[config.mk]
export PLATFORM = asap7
export DESIGN_NAME = mkr_pin_event_capture
export DESIGN_NICKNAME = d
export VERILOG_FILES = /design/src/rtl/mkr_pin_event_capture.sv
export SDC_FILE = /design/constraint.sdc
export NUM_CORES = 2
export LEC_CHECK = 0
export BUFFER_PORTS_ARGS = -buffer_cell BUFx2_ASAP7_75t_R
export CAP_MARGIN = 20
export CORE_ASPECT_RATIO = 0.7
export CORE_MARGIN = 1.5
export CORE_UTILIZATION = 50
export CORNER = BC
export DETAILED_ROUTE_END_ITERATION = 6
export GPL_ROUTABILITY_DRIVEN = 1
export GPL_TIMING_DRIVEN = 0
export PLACE_DENSITY = 0.68
export SLEW_MARGIN = 20
export SYNTH_ARGS = -nofsm -noshare
export SYNTH_HDL_FRONTEND = slang
export SYNTH_SLANG_ARGS = --single-unit
[constraint.sdc]
# times in ps, capacitances in fF
create_clock -name clock -period 2610 [get_ports clock]
set_clock_uncertainty 10 [all_clocks]
set_input_delay 130.5 -clock clock [delete_from_list [all_inputs] [get_ports clock]]
set_output_delay 130.5 -clock clock [all_outputs]
set_load 1 [all_outputs]
[src/rtl/mkr_pin_event_capture.sv]
// MKR header input capture: synchronise 23 pins, timestamp level changes,
// and queue {pin, level, time} events in a first-word-fall-through FIFO.
module mkr_pin_event_capture #(
    parameter int PIN_COUNT   = 23,
    parameter int TS_WIDTH    = 32,
    parameter int FIFO_DEPTH  = 8,
    parameter int SYNC_STAGES = 2
) (
    input  logic                 clock,
    input  logic                 reset,
    input  logic                 enable,
    input  logic [PIN_COUNT-1:0] pin_mask,
    input  logic                 bMKR_AREF,
    input  logic [6:0]           bMKR_A,
    input  logic [14:0]          bMKR_D,
    output logic                 evt_valid,
    input  logic                 evt_ready,
    output logic [4:0]           evt_pin,
    output logic                 evt_level,
    output logic [TS_WIDTH-1:0]  evt_time,
    output logic [3:0]           fifo_level,
    output logic [7:0]           overflow_count
);

    localparam int AW  = $clog2(FIFO_DEPTH);
    localparam int PCW = $clog2(SYNC_STAGES + 2);
    localparam int EW  = 5 + 1 + TS_WIDTH;

    logic [PIN_COUNT-1:0] pins;
    logic [PIN_COUNT-1:0] sync_q [SYNC_STAGES];
    logic [PIN_COUNT-1:0] sync_w;
    logic [PIN_COUNT-1:0] prev_q;
    logic [PIN_COUNT-1:0] pending_q, pending_d;
    logic [PIN_COUNT-1:0] lvl_q;
    logic [PIN_COUNT-1:0] edge_v, accept, drop, clr;
    logic [TS_WIDTH-1:0]  ts_q [PIN_COUNT];
    logic [TS_WIDTH-1:0]  cnt_q;
    logic [PCW-1:0]       prime_q;
    logic                 primed;
    logic [EW-1:0]        mem_q [FIFO_DEPTH];
    logic [EW-1:0]        head;
    logic [AW-1:0]        wr_q, rd_q;
    logic [3:0]           level_q, level_d;
    logic [7:0]           ovf_q, ovf_d;
    logic [7:0]           drop_n;
    logic [8:0]           ovf_sum;
    logic [4:0]           sel;
    logic                 push, pop;

    assign pins   = {bMKR_D, bMKR_A, bMKR_AREF};
    assign sync_w = sync_q[SYNC_STAGES-1];

    // Edge detection stays off until the synchroniser has flushed its reset zeros,
    // so a pin held high through reset never looks like a rising edge.
    assign primed = (prime_q == PCW'(SYNC_STAGES + 1));
    assign edge_v = (sync_w ^ prev_q) & pin_mask & {PIN_COUNT{enable & primed}};

    assign evt_valid = (level_q != 4'd0);
    assign pop       = evt_valid & evt_ready;
    assign push      = (|pending_q) && (level_q < 4'(FIFO_DEPTH));

    always_comb begin
        sel = '0;
        for (int i = PIN_COUNT - 1; i >= 0; i--) begin
            if (pending_q[i]) sel = 5'(i);
        end
    end

    always_comb begin
        clr = '0;
        if (push) clr[sel] = 1'b1;
    end

    // A pin whose pending bit is being dispatched this cycle may take a fresh edge.
    assign accept    = edge_v & (~pending_q | clr);
    assign drop      = edge_v & pending_q & ~clr;
    assign pending_d = (pending_q & ~clr) | accept;

    always_comb begin
        drop_n = '0;
        for (int i = 0; i < PIN_COUNT; i++) begin
            drop_n = drop_n + 8'(drop[i]);
        end
    end

    assign ovf_sum = {1'b0, ovf_q} + {1'b0, drop_n};
    assign ovf_d   = ovf_sum[8] ? 8'hFF : ovf_sum[7:0];
    assign level_d = level_q + {3'b000, push} - {3'b000, pop};

    always_ff @(posedge clock or posedge reset) begin
        if (reset) begin
            for (int s = 0; s < SYNC_STAGES; s++) sync_q[s] <= '0;
            for (int i = 0; i < PIN_COUNT; i++) ts_q[i] <= '0;
            prev_q    <= '0;
            pending_q <= '0;
            lvl_q     <= '0;
            cnt_q     <= '0;
            prime_q   <= '0;
            wr_q      <= '0;
            rd_q      <= '0;
            level_q   <= '0;
            ovf_q     <= '0;
        end else begin
            sync_q[0] <= pins;
            for (int s = 1; s < SYNC_STAGES; s++) sync_q[s] <= sync_q[s-1];
            prev_q    <= sync_w;
            cnt_q     <= cnt_q + TS_WIDTH'(1);
            if (!primed) prime_q <= prime_q + PCW'(1);
            pending_q <= pending_d;
            for (int i = 0; i < PIN_COUNT; i++) begin
                if (accept[i]) begin
                    ts_q[i]  <= cnt_q;
                    lvl_q[i] <= sync_w[i];
                end
            end
            if (push) wr_q <= wr_q + AW'(1);
            if (pop)  rd_q <= rd_q + AW'(1);
            level_q <= level_d;
            ovf_q   <= ovf_d;
        end
    end

    always_ff @(posedge clock) begin
        if (push) mem_q[wr_q] <= {sel, lvl_q[sel], ts_q[sel]};
    end

    assign head           = mem_q[rd_q];
    assign evt_pin        = evt_valid ? head[EW-1 -: 5] : 5'd0;
    assign evt_level      = evt_valid & head[TS_WIDTH];
    assign evt_time       = evt_valid ? head[TS_WIDTH-1:0] : '0;
    assign fifo_level     = level_q;
    assign overflow_count = ovf_q;

endmodule

[asap7_excerpts/config.mk]
# From asap7/config.mk (excerpt)
# A value set with ?= is a default, which the design's own settings replace.
export DONT_USE_CELLS          = *x1p*_ASAP7* *xp*_ASAP7*
export DONT_USE_CELLS          += SDF* ICG*
export IO_PLACER_H             ?= M4
export IO_PLACER_V             ?= M5
export PLACE_DENSITY ?= 0.60
export MIN_ROUTING_LAYER       ?= M2
export MIN_CLK_ROUTING_LAYER   ?= M4
export MAX_ROUTING_LAYER       ?= M7
[asap7_excerpts/tech.lef]
# From asap7/lef/asap7_tech_1x_201209.lef (excerpt)
LAYER M1
  TYPE ROUTING ;
  DIRECTION VERTICAL ;
  PITCH 0.036 ;
  WIDTH 0.018 ;
END M1
LAYER M2
  TYPE ROUTING ;
  DIRECTION HORIZONTAL ;
  WIDTH 0.018 ;
  PITCH 0.045 0.036 ;
END M2
LAYER M3
  TYPE ROUTING ;
  DIRECTION VERTICAL ;
  PITCH 0.036 ;
  WIDTH 0.018 ;
END M3
LAYER M4
  TYPE ROUTING ;
  DIRECTION HORIZONTAL ;
  PITCH 0.048 ;
  WIDTH 0.024 ;
END M4
LAYER M5
  TYPE ROUTING ;
  DIRECTION VERTICAL ;
  PITCH 0.048 ;
  WIDTH 0.024 ;
END M5
LAYER M6
  TYPE ROUTING ;
  DIRECTION HORIZONTAL ;
  PITCH 0.064 ;
  WIDTH 0.032 ;
END M6
LAYER M7
  TYPE ROUTING ;
  DIRECTION VERTICAL ;
  PITCH 0.064 ;
  WIDTH 0.032 ;
  TYPE ROUTING ;
  DIRECTION VERTICAL ;
END M7
# From asap7/lef/asap7sc7p5t_28_R_1x_220121a.lef (excerpt)
SITE asap7sc7p5t
  CLASS CORE ;
  SIZE 0.054 BY 0.270 ;
END asap7sc7p5t
[asap7_excerpts/setRC.tcl]
# From asap7/setRC.tcl (excerpt)
# kohm/um and fF/um, for estimates until the routed wires are extracted.
set_layer_rc -layer M2 -resistance 4.62311E-02 -capacitance 1.84542E-01
set_layer_rc -layer M3 -resistance 3.63251E-02 -capacitance 1.53955E-01
set_layer_rc -layer M4 -resistance 2.03083E-02 -capacitance 1.89434E-01
set_layer_rc -layer M5 -resistance 1.93005E-02 -capacitance 1.71593E-01
set_layer_rc -layer M6 -resistance 1.18619E-02 -capacitance 1.76146E-01
set_layer_rc -layer M7 -resistance 1.25311E-02 -capacitance 1.47030E-01
set_wire_rc -signal -resistance 3.23151E-02 -capacitance 1.73323E-01
set_wire_rc -clock -resistance 5.13971E-02 -capacitance 1.44549E-01
[asap7_excerpts/cells.lib]
/* Excerpt of the cell library that the flow read, with its values unchanged. Cells: for some kinds
   of gate, the type with the most instances after synthesis. Some cells of the worst setup path
   after layout are included. Some of that path's arcs have their delay table, in full. Where
   several tables fit an arc's edges, the slowest sets its delay; tables that set no delay on this
   path are left out. Further tables are examples, with their first few index points only. Units and
   nominal conditions, the same in each file, are given once. Other cells, attributes and tables are
   omitted. */
/* asap7/lib/NLDM/asap7sc7p5t_AO_RVT_FF_nldm_211120.lib.gz */
library (asap7sc7p5t_AO_RVT_FF_nldm_211120) {
  delay_model : table_lookup;
  capacitive_load_unit (1,ff);
  leakage_power_unit : "1pW";
  time_unit : "1ps";
  voltage_unit : "1V";
  nom_temperature : 0;
  nom_voltage : 0.77;
  operating_conditions (PVT_0P77V_0C) {
    process : 1;
    temperature : 0;
    voltage : 0.77;
  }
  lu_table_template (delay_template_7x7_x1) {
    variable_1 : input_net_transition;
    variable_2 : total_output_net_capacitance;
  }
  cell (AOI21x1_ASAP7_75t_R) {
    area : 0.11664;
    leakage_power () {
      value : 80.7926;
    }
    pin (Y) {
      direction : output;
      function : "(!A1 * !B) + (!A2 * !B)";
      timing () {
        related_pin : "A1";
        timing_sense : negative_unate;
        timing_type : combinational;
        cell_fall (delay_template_7x7_x1) {
          index_1 ("5, 10, 20, 40, 80, 160, 320");
          index_2 ("0.36, 0.72, 1.44, 2.88, 5.76, 11.52, 23.04");
          values ( \
            "5.51302, 6.27538, 7.81533, 10.717, 16.4825, 28.006, 50.8797", \
            "6.77372, 7.69023, 9.24866, 12.1756, 17.986, 29.4438, 52.3248", \
            "8.44254, 9.59539, 11.6772, 15.1407, 21.0177, 32.4802, 55.4342", \
            "10.4824, 11.9973, 14.7353, 19.315, 26.7816, 38.7361, 61.7303", \
            "13.1093, 15.0136, 18.5546, 24.4104, 34.1951, 49.7309, 74.2689", \
            "16.2209, 18.8144, 23.2146, 30.9291, 43.7946, 63.9627, 95.6894", \
            "19.7663, 23.1971, 29.0165, 39.1292, 55.4806, 82.2676, 123.431" \
          );
        }
      }
    }
    pin (A1) {
      direction : input;
      capacitance : 1.23979;
    }
    pin (A2) {
      direction : input;
      capacitance : 1.08977;
    }
    pin (B) {
      direction : input;
      capacitance : 1.24162;
    }
  }
}
/* asap7/lib/NLDM/asap7sc7p5t_INVBUF_RVT_FF_nldm_220122.lib.gz */
library (asap7sc7p5t_INVBUF_RVT_FF_nldm_211120) {
  cell (BUFx2_ASAP7_75t_R) {
    area : 0.0729;
    leakage_power () {
      value : 86.9786;
    }
    pin (Y) {
      direction : output;
      function : "A";
    }
    pin (A) {
      direction : input;
      capacitance : 0.577042;
    }
  }
}
/* asap7/lib/NLDM/asap7sc7p5t_SIMPLE_RVT_FF_nldm_211120.lib.gz */
library (asap7sc7p5t_SIMPLE_RVT_FF_nldm_250407) {
  lu_table_template (delay_template_7x7) {
    variable_1 : input_net_transition;
    variable_2 : total_output_net_capacitance;
  }
  cell (AND3x1_ASAP7_75t_R) {
    area : 0.08748;
    cell_leakage_power : 64.4823;
    leakage_power () {
      value : 64.4823;
    }
    pin (Y) {
      direction : output;
      function : "(A * B * C)";
    }
    pin (A) {
      direction : input;
      capacitance : 0.653322;
    }
    pin (B) {
      direction : input;
      capacitance : 0.612447;
    }
    pin (C) {
      direction : input;
      capacitance : 0.645417;
    }
  }
  cell (MAJx2_ASAP7_75t_R) {
    area : 0.13122;
    pin (Y) {
      direction : output;
      function : "(A * B) + (A * C) + (B * C)";
      timing () {
        related_pin : "B";
        timing_sense : positive_unate;
        timing_type : combinational;
        when : "(A * !C)";
        cell_fall (delay_template_7x7) {
          index_1 ("5, 10, 20, 40, 80, 160, 320");
          index_2 ("1.44, 2.88, 5.76, 11.52, 23.04, 46.08, 92.16");
          values ( \
            "20.6641, 23.2118, 27.4094, 34.7, 48.392, 75.2803, 128.835", \
            "21.975, 24.509, 28.7122, 36.0337, 49.7144, 76.5936, 130.14", \
            "24.8985, 27.4267, 31.6241, 38.954, 52.6431, 79.5298, 133.087", \
            "30.1929, 32.8111, 37.0681, 44.4185, 58.119, 84.9988, 138.556", \
            "37.7032, 40.4115, 44.7647, 52.2444, 66.1229, 93.0891, 146.668", \
            "48.5327, 51.4472, 56.0533, 63.6954, 77.4913, 104.493, 158.136", \
            "64.5807, 67.9243, 72.9921, 80.8974, 94.8624, 121.74, 175.431" \
          );
        }
      }
    }
    pin (A) {
      direction : input;
      capacitance : 0.660089;
    }
    pin (B) {
      direction : input;
      capacitance : 1.2507;
    }
    pin (C) {
      direction : input;
      capacitance : 1.07706;
    }
  }
  cell (NAND2x1_ASAP7_75t_R) {
    area : 0.08748;
    cell_leakage_power : 73.0228;
    leakage_power () {
      value : 73.0228;
    }
    pin (Y) {
      direction : output;
      function : "(!A) + (!B)";
    }
    pin (A) {
      direction : input;
      capacitance : 1.07898;
    }
    pin (B) {
      direction : input;
      capacitance : 1.08055;
    }
  }
}
/* asap7/lib/NLDM/asap7sc7p5t_SEQ_RVT_FF_nldm_220123.lib */
library (asap7sc7p5t_SEQ_RVT_FF_nldm_220123) {
  power_lut_template (passive_power_template_7x1) {
    variable_1 : input_transition_time;
  }
  cell (DFFASRHQNx1_ASAP7_75t_R) {
    area : 0.37908;
    leakage_power () {
      value : 190.671;
    }
    pin (QN) {
      direction : output;
      function : "IQN";
    }
    pin (CLK) {
      direction : input;
      capacitance : 0.503152;
      internal_power () {
        when : "(!D * !RESETN * !SETN * !QN)";
        rise_power (passive_power_template_7x1) {
          index_1 ("5, 10, 20");
          values ( \
            "0.3345, 0.32966, 0.324972" \
          );
        }
      }
    }
    pin (D) {
      direction : input;
      capacitance : 0.623429;
    }
    pin (RESETN) {
      direction : input;
      capacitance : 0.802909;
    }
    pin (SETN) {
      direction : input;
      capacitance : 1.16446;
    }
    ff (IQN,IQNN) {
      clear : "!SETN";
      clocked_on : "CLK";
      next_state : "!D";
      preset : "!RESETN";
    }
  }
}
# Word-level counts from Yosys, hierarchy flattened
# Memory sizes are Yosys's and may differ from the RTL's.
# Index checks and enable logic that the tools add are counted.
# word_totals
regBits	903
ramBits	304
output_inout_bits	51
elab_cells	146
n_memories	1
# mem_list
memory	words	width	read_ports	rd_ports_with_merged_regs	wr	line	rtl
mem_q	8	38	1	0	1	40	logic [EW-1:0] mem_q [FIFO_DEPTH];
# op_classes
n_addsub	29
order_cmp	4
eq_ne	1
mux	36
bitwise_logic	15
reduce_logical	4
# op_table
cell	count
binary-select mux 32 bit (select 5 bit)	1
AND 23 bit	6
adder 8 x 1 -> 8 bit	15
two-way mux 5 bit	24
two-way mux 32 bit	3
NOT 23 bit	2
OR 23 bit	2
adder 32 x 1 -> 32 bit (second input constant)	1
two-way mux 23 bit	1
OR reduction 23 bit	1
bitwise XOR 23 bit	1
adder 8 x 8 -> 9 bit	1
adder 7 x 1 -> 8 bit	1
two-way mux 8 bit	1
adder 6 x 1 -> 7 bit	1
adder 3 x 1 -> 3 bit (second input constant)	2
adder 5 x 1 -> 6 bit	1
greater-or-equal comparator 6 bit (second input constant)	1
< comparator 5 x 6 -> 1 bit (second input constant)	1
NOT 5 -> 6 bit	1
adder 4 x 1 -> 5 bit	1
binary-select mux 1 bit (select 5 bit)	1
demux 1 bit (select 5 bit)	1
greater-or-equal comparator 5 x 1 -> 1 bit (second input constant)	1
12 further kinds	18

# Logic depth before layout (Yosys ltp)
# logic_depth
depth_word	54
depth_mapped	30
ltp_nobuf	27

# Worst setup path after synthesis
# OpenSTA, ideal clock, no wires.
# synth_path
kind	input port to flip-flop
start	input enable
end	register ovf_q[0] (netlist: overflow_count[0])
setup_ps	14.6
t_arrival_ps	690.7
t_required_ps	2585.4
slack_ps	1894.7
cell_stages	23
path_cell_list	AND3x1 -> BUFx2 -> AND3x1 -> BUFx2 -> AND2x2 -> FAx1 -> INVx1 -> FAx1 -> INVx1 -> FAx1 -> INVx1 -> FAx1 -> INVx1 -> FAx1 -> OR3x1 -> FAx1 -> INVx1 -> MAJx2 -> MAJx2 -> MAJx2 -> OR2x2 -> NOR3x1 -> OR2x2
# synth_between
elab_chain_cells	28
# synth_lines
element	line	rtl
from (decl)	11	input logic enable,
AND 1 bit *	56	assign edge_v = (sync_w ^ prev_q) & pin_mask & {PIN_COUNT{enable & primed}};
AND 23 bit *	56	
AND 23 bit * (2 in series)	76	assign drop = edge_v & pending_q & ~clr;
adder 1 x 1 -> 2 bit	82	drop_n = drop_n + 8'(drop[i]);
adder 2 x 1 -> 3 bit	82	
adder 3 x 1 -> 4 bit	82	
adder 4 x 1 -> 5 bit	82	
adder 5 x 1 -> 6 bit	82	
adder 6 x 1 -> 7 bit	82	
adder 7 x 1 -> 8 bit	82	
adder 8 x 1 -> 8 bit (14 in series)	82	
adder 8 x 1 -> 8 bit *	82	
adder 8 x 8 -> 9 bit *	86	assign ovf_sum = {1'b0, ovf_q} + {1'b0, drop_n};
two-way mux 8 bit *	87	assign ovf_d = ovf_sum[8] ? 8'hFF : ovf_sum[7:0];
via ovf_d[0]	44	logic [7:0] ovf_q, ovf_d;
to (signal assigned)	119	ovf_q <= ovf_d;
to (decl)	44	
# The timed path passes the listed nets; every way through them passes the cells marked *.
# A chain may end at the register's enable or synchronous reset.

# Worst setup path after layout
# layout_path
start	register pending_q[9]
end	register ovf_q[3] (netlist: overflow_count[3])
# layout_between
elab_chain_cells	41
# layout_lines
element	line	rtl
from (decl)	33	logic [PIN_COUNT-1:0] pending_q, pending_d;
from (signal assigned)	109	pending_q <= pending_d;
two-way mux 5 bit (10 in series)	65	if (pending_q[i]) sel = 5'(i);
< comparator 5 x 6 -> 1 bit (not written as such) / greater-or-equal comparator 5 x 1 -> 1 bit (equally long branches)	71	if (push) clr[sel] = 1'b1;
logical AND 1 bit (not written as such)	71	
two-way mux 1 bit (not written as such)	71	
demux 1 bit (select 5 bit)	71	
two-way mux 23 bit	71	
NOT 23 bit	76	
AND 23 bit *	76	
(+4 left out)	--	
adder 5 x 1 -> 6 bit	82	
adder 6 x 1 -> 7 bit	82	
adder 7 x 1 -> 8 bit	82	
adder 8 x 1 -> 8 bit (14 in series)	82	
adder 8 x 1 -> 8 bit *	82	
adder 8 x 8 -> 9 bit *	86	
two-way mux 8 bit *	87	
via ovf_d[3]	44	
# Marked as above.

# Use of the excerpt's cells after synthesis
# synth_cells_by_type
cell_type	count	area_um2
DFFASRHQNx1	903	342.309
BUFx2	764	55.696
AOI21x1	701	81.765
AND3x1	607	53.100
NAND2x1	549	48.027
MAJx2	5	0.656
other types (31)	2757	389.213
all cells	6286	970.766

# Worst setup path after layout, arc by arc
# Loads are pin plus wire capacitance. Wire resistance can move a delay away from a plain table lookup.
# layout_launch
kind	flip-flop to flip-flop
launch_clk_at_ps	83.7
# layout_path_arcs
cell_type	arc	edge_in_out	input_wire_delay_ps	in_slew_ps	load_cap_fF	cell_delay_ps
DFFASRHQNx1	CLK->QN	rise->rise	0.0	15.6	7.37	63.2
INVx1	A->Y	rise->fall	1.1	54.7	4.01	24.3
AOI22x1	B1->Y	fall->rise	0.3	32.7	0.79	14.8
AND3x1	C->Y	rise->rise	0.1	16.3	2.24	23.6
OA21x2	B->Y	rise->rise	0.1	18.6	0.62	17.2
BUFx2	A->Y	rise->rise	0.0	6.4	13.88	27.9
BUFx2	A->Y	rise->rise	4.1	49.1	15.79	39.1
OA211x2	A1->Y	rise->rise	1.0	54.7	0.62	28.5
BUFx2	A->Y	rise->rise	0.0	8.8	12.96	29.2
AOI21x1	A1->Y	rise->fall	2.4	44.0	1.46	15.2
AND2x2	B->Y	fall->fall	0.1	18.3	2.13	19.2
FAx1	A->CON	fall->rise	0.1	9.9	3.16	27.8
(+8 left out)	--	--	--	--	--	--
INVx1	A->Y	rise->fall	0.1	26.1	2.40	14.0
FAx1	B->CON	fall->rise	0.2	18.2	3.43	33.0
FAx1	CON->SN	rise->fall	0.0	53.8	1.99	22.1
OR3x1	A->Y	fall->fall	0.1	43.2	2.86	33.9
FAx1	CI->CON	fall->rise	0.2	20.1	0.78	18.3
INVx1	A->Y	rise->fall	0.0	37.7	3.20	18.9
MAJx2	C->Y	fall->fall	0.5	24.8	4.12	28.2
MAJx2	C->Y	fall->fall	1.1	18.6	3.55	26.2
MAJx2	B->Y	fall->fall	0.7	16.4	0.66	22.5
OR2x2	B->Y	fall->fall	0.0	7.5	3.28	19.9
NOR3x1	C->Y	fall->rise	0.2	13.0	7.97	28.5
OR2x2	A->Y	rise->rise	0.7	57.0	0.79	24.3
# layout_capture
t_arrival_ps	879.3
t_required_ps	2664.5
slack_ps	1785.2

==> metrics.md <==
| Metric | Value |
|---|---|
| HP Class | reg2reg |
| M4 WL post-DR | 6810 um |
| Seq/Total Area, Yosys | 0.444 |
| Inst Count DP | 7,719 |
| Crit path DAT | 879 ps |
| Post-CTS Hold Fix Bufs | 0 |
| Slowest Stage Delay on Critical Path | 63 ps |
| R2R cell count | 28 |
| Post-cts sizing count | 0 |
| CP Class | reg2reg |
| Via/cell ratio | 9.44 |
| Average size of a mapped cell | 0.154 um^2 |
| Relative slew slack | 0.627 |
| WL M3 | 13,000 um |
| WP data required | 2664 ps |
| Final HPWL DP | 24,200 um |
| Initial core utilization | 0.502 |
| Synth area leader | DFFASRHQNx1 |
| Slowest CP cell | DFFASRHQNx1 |
| Multi-input gate area | 468 um^2 |
| Fillers | 9,651 |
| P_leak | 557 nW |
| Clock latency on the worst-skew pair | 88 ps |
| IO Port Bufs | 100 |
| FP Rows | 136 |
| Post-synth cell types | 37 |
| CTS Buf Count | 59 |
| Initial drt markers | 2,110 |
| H-tree depth | 2 |
| Fin cells | 7,829 |
| Setup violators final | 0 |
| Top cell type's share of synthesized area | 0.353 |
| Tcrit/Tclk final | 0.316 |
| Cells after synthesis | 6,286 |
| Slew Viols, Final | 0 |
| Total core area | 1930 um^2 |
| CTS max path bufs | 3 |
| Die W | 55.7 um |
| FF+latch area | 431 um^2 |
| Share of cells above drive strength 1 | 0.323 |
| Unrepaired setup endpoints after global routing | false |
| Hold path depth | 1 |
| CTS sink count | 1,207 |
| Global-route wire length before repair | 42,200 um |
| Largest net degree at the start of global routing | 49 |
| Max IR drop VDD | 1.46 mV |
| Clock root cell | BUFx16f |
| Status | finished clean |
| Maxcap violations | 0 |
| Pwr/cell area | 3420 nW/um^2 |
| DRC | 0 |
| GRT Total Usage | 0.161 |
| Clock transition at path regs | 16 ps |
| DR top layer | M7 |
| Least-Margin Pin Slew | 119 ps |
| Final hold violations | 0 |
| Total number of vias | 73.9k |
| Synthesis warning total | 1 |
| CTS tree | done |
| Tmin final | 825 ps |
| Detailed-router iteration count before antenna repair | 6 |
| Placer Congestion | 0.664 |
| Routed wire per std cell | 3.95 um |
| Critical Path Start Type | flip-flop |
| Area contributors post-synth | DFFASRHQNx1 35%, DFFHQNx1 9.1%, AOI21x1 8.4% |
| WL M2 | 10,500 um |
| Crit path max-delay family | adder cells |
| Synth Cell Area | 971 um^2 |
| Area grow syn2layout | 10.2% |
| Number of routed nets with antenna violations | 0 |
| # diodes | 0 |
| Post-synth top flop | DFFASRHQNx1 |
| Fin Setup TNS | 0 ps |
| Crit path depth | 28 |
| Post-CTS Setup Bufs | 0 |
| Worst Path Buf+Inv | 9 |
| CP Capture Type | flip-flop |
| Post-synthesis register bit count | 1,207 |
| Crit path max fanout | 10 |
| Most frequent cells in the layout | 903 x DFFASRHQNx1, 903 x TIEHIx1, 872 x BUFx2, 701 x AOI21x1, 607 x AND3x1 |
| Routed WL | 30,900 um |
| Die height | 39.9 um |
| Asr flop ratio synth | 0.748 |
| I/O pins | 101 |
| Layout Nets | 7,440 |
| GRT Residual Overflow | 0 |
| Vias in the first global route | 60.1k |
| Die ar. | 2220 um^2 |
| FMAX | 1210 MHz |
-- kinds of logic after synthesis --
group,Yosys count,share of synthesized area
AND/OR/NAND/NOR,1728,0.159
XOR/XNOR,62,0.0103
buffers and inverters,1128,0.0739
AO/OA/AOI/OAI,2135,0.308
other,1,0.0000451
flip-flops,1207,0.444
adder cells (fa/ha/maj),25,0.00488
-- per-stage QoR --
| step | power, mW | hold WS, ps | area [um^2] | setup slack (ps) | util |
|---|---|---|---|---|---|
| global route | 3.73 | 16.1 | 1070 | 1758 | 0.553 |
| detailed placement | 3.02 | 20.0 | 1040 | 1720 | 0.536 |
| global placement | 3.08 | 19.7 | 1030 | -25.3 | 0.532 |
| CTS | 3.63 | 14.6 | 1070 | 1785 | 0.553 |
| finish | 3.65 | 17.5 | 1070 | 1785 | 0.553 |
| floorplan | 2.73 | 18.3 | 1010 | 722 | - |
-- per-layer routing --
metal | vias to the layer above | track usage
M7 | - | 0.000150
M2 | 42074 | 0.393
M6 | 4 | 0.00168
M3 | 7497 | 0.279
M1 | 23709 | -
M4 | 540 | 0.111
M5 | 44 | 0.0187
-- final timing paths --
kind | startpoint | to | slack, ps
max | pending_q[9] | overflow_count[3] | 1785
min | sync_q[24] | sync_w[1] | 17
max reg2reg | pending_q[9] | overflow_count[3] | 1785
min reg2reg | sync_q[24] | sync_w[1] | 17
max in group asynchronous | reset | sync_w[12] | 2221
min in group asynchronous | reset | ts_q[615] | 51
-- cells in the mapped netlist (129+ instances only) --
cell and count:
AND2x2 173, AND3x1 607, AND4x1 143, AO221x1 153
AOI21x1 701, BUFx2 764, DFFASRHQNx1 903, DFFHQNx1 304
INVx1 361, NAND2x1 549, OA211x2 322, OA21x2 309
OA221x2 264, OA31x2 133, OR3x1 129
-- worst register-to-register path: cells and delay by family (launching register included) --
kind / cells / stage delay [ps]
compound gates: 4 / 80
buf+inv: 9 / 204
simple gates: 6 / 151
fa+ha+maj: 9 / 298
flops: 1 / 63
-- layout make-up --
class | instances | area share
buffer | 767 | 0.0523
clock buffer | 92 | 0.0292
clock inverter | 18 | 0.00177
inverter | 361 | 0.0148
multi-input combinational | 3950 | 0.438
sequential | 1207 | 0.403
tap | 410 | 0.0112
tie | 903 | 0.0369
timing repair buffer | 121 | 0.0131
-- power by group --
group | total, mW | switching [mW] | internal [mW] | leakage [nW]
Combinational | 1.71 | 0.929 | 0.776 | 373
Sequential | 1.33 | 0.215 | 1.11 | 151
Clock | 0.620 | 0.259 | 0.361 | 33.1
-- flip-flops by register name (all words and copies together), names as in the netlist, 23 cells and up --
signal     flops
prev_q        23
sync_w        23
cnt_q         32
pending_q     23
mem_q        304
ts_q         736
sync_q        23
lvl_q         23
No activity file was read; power rests on OpenSTA's default activity.
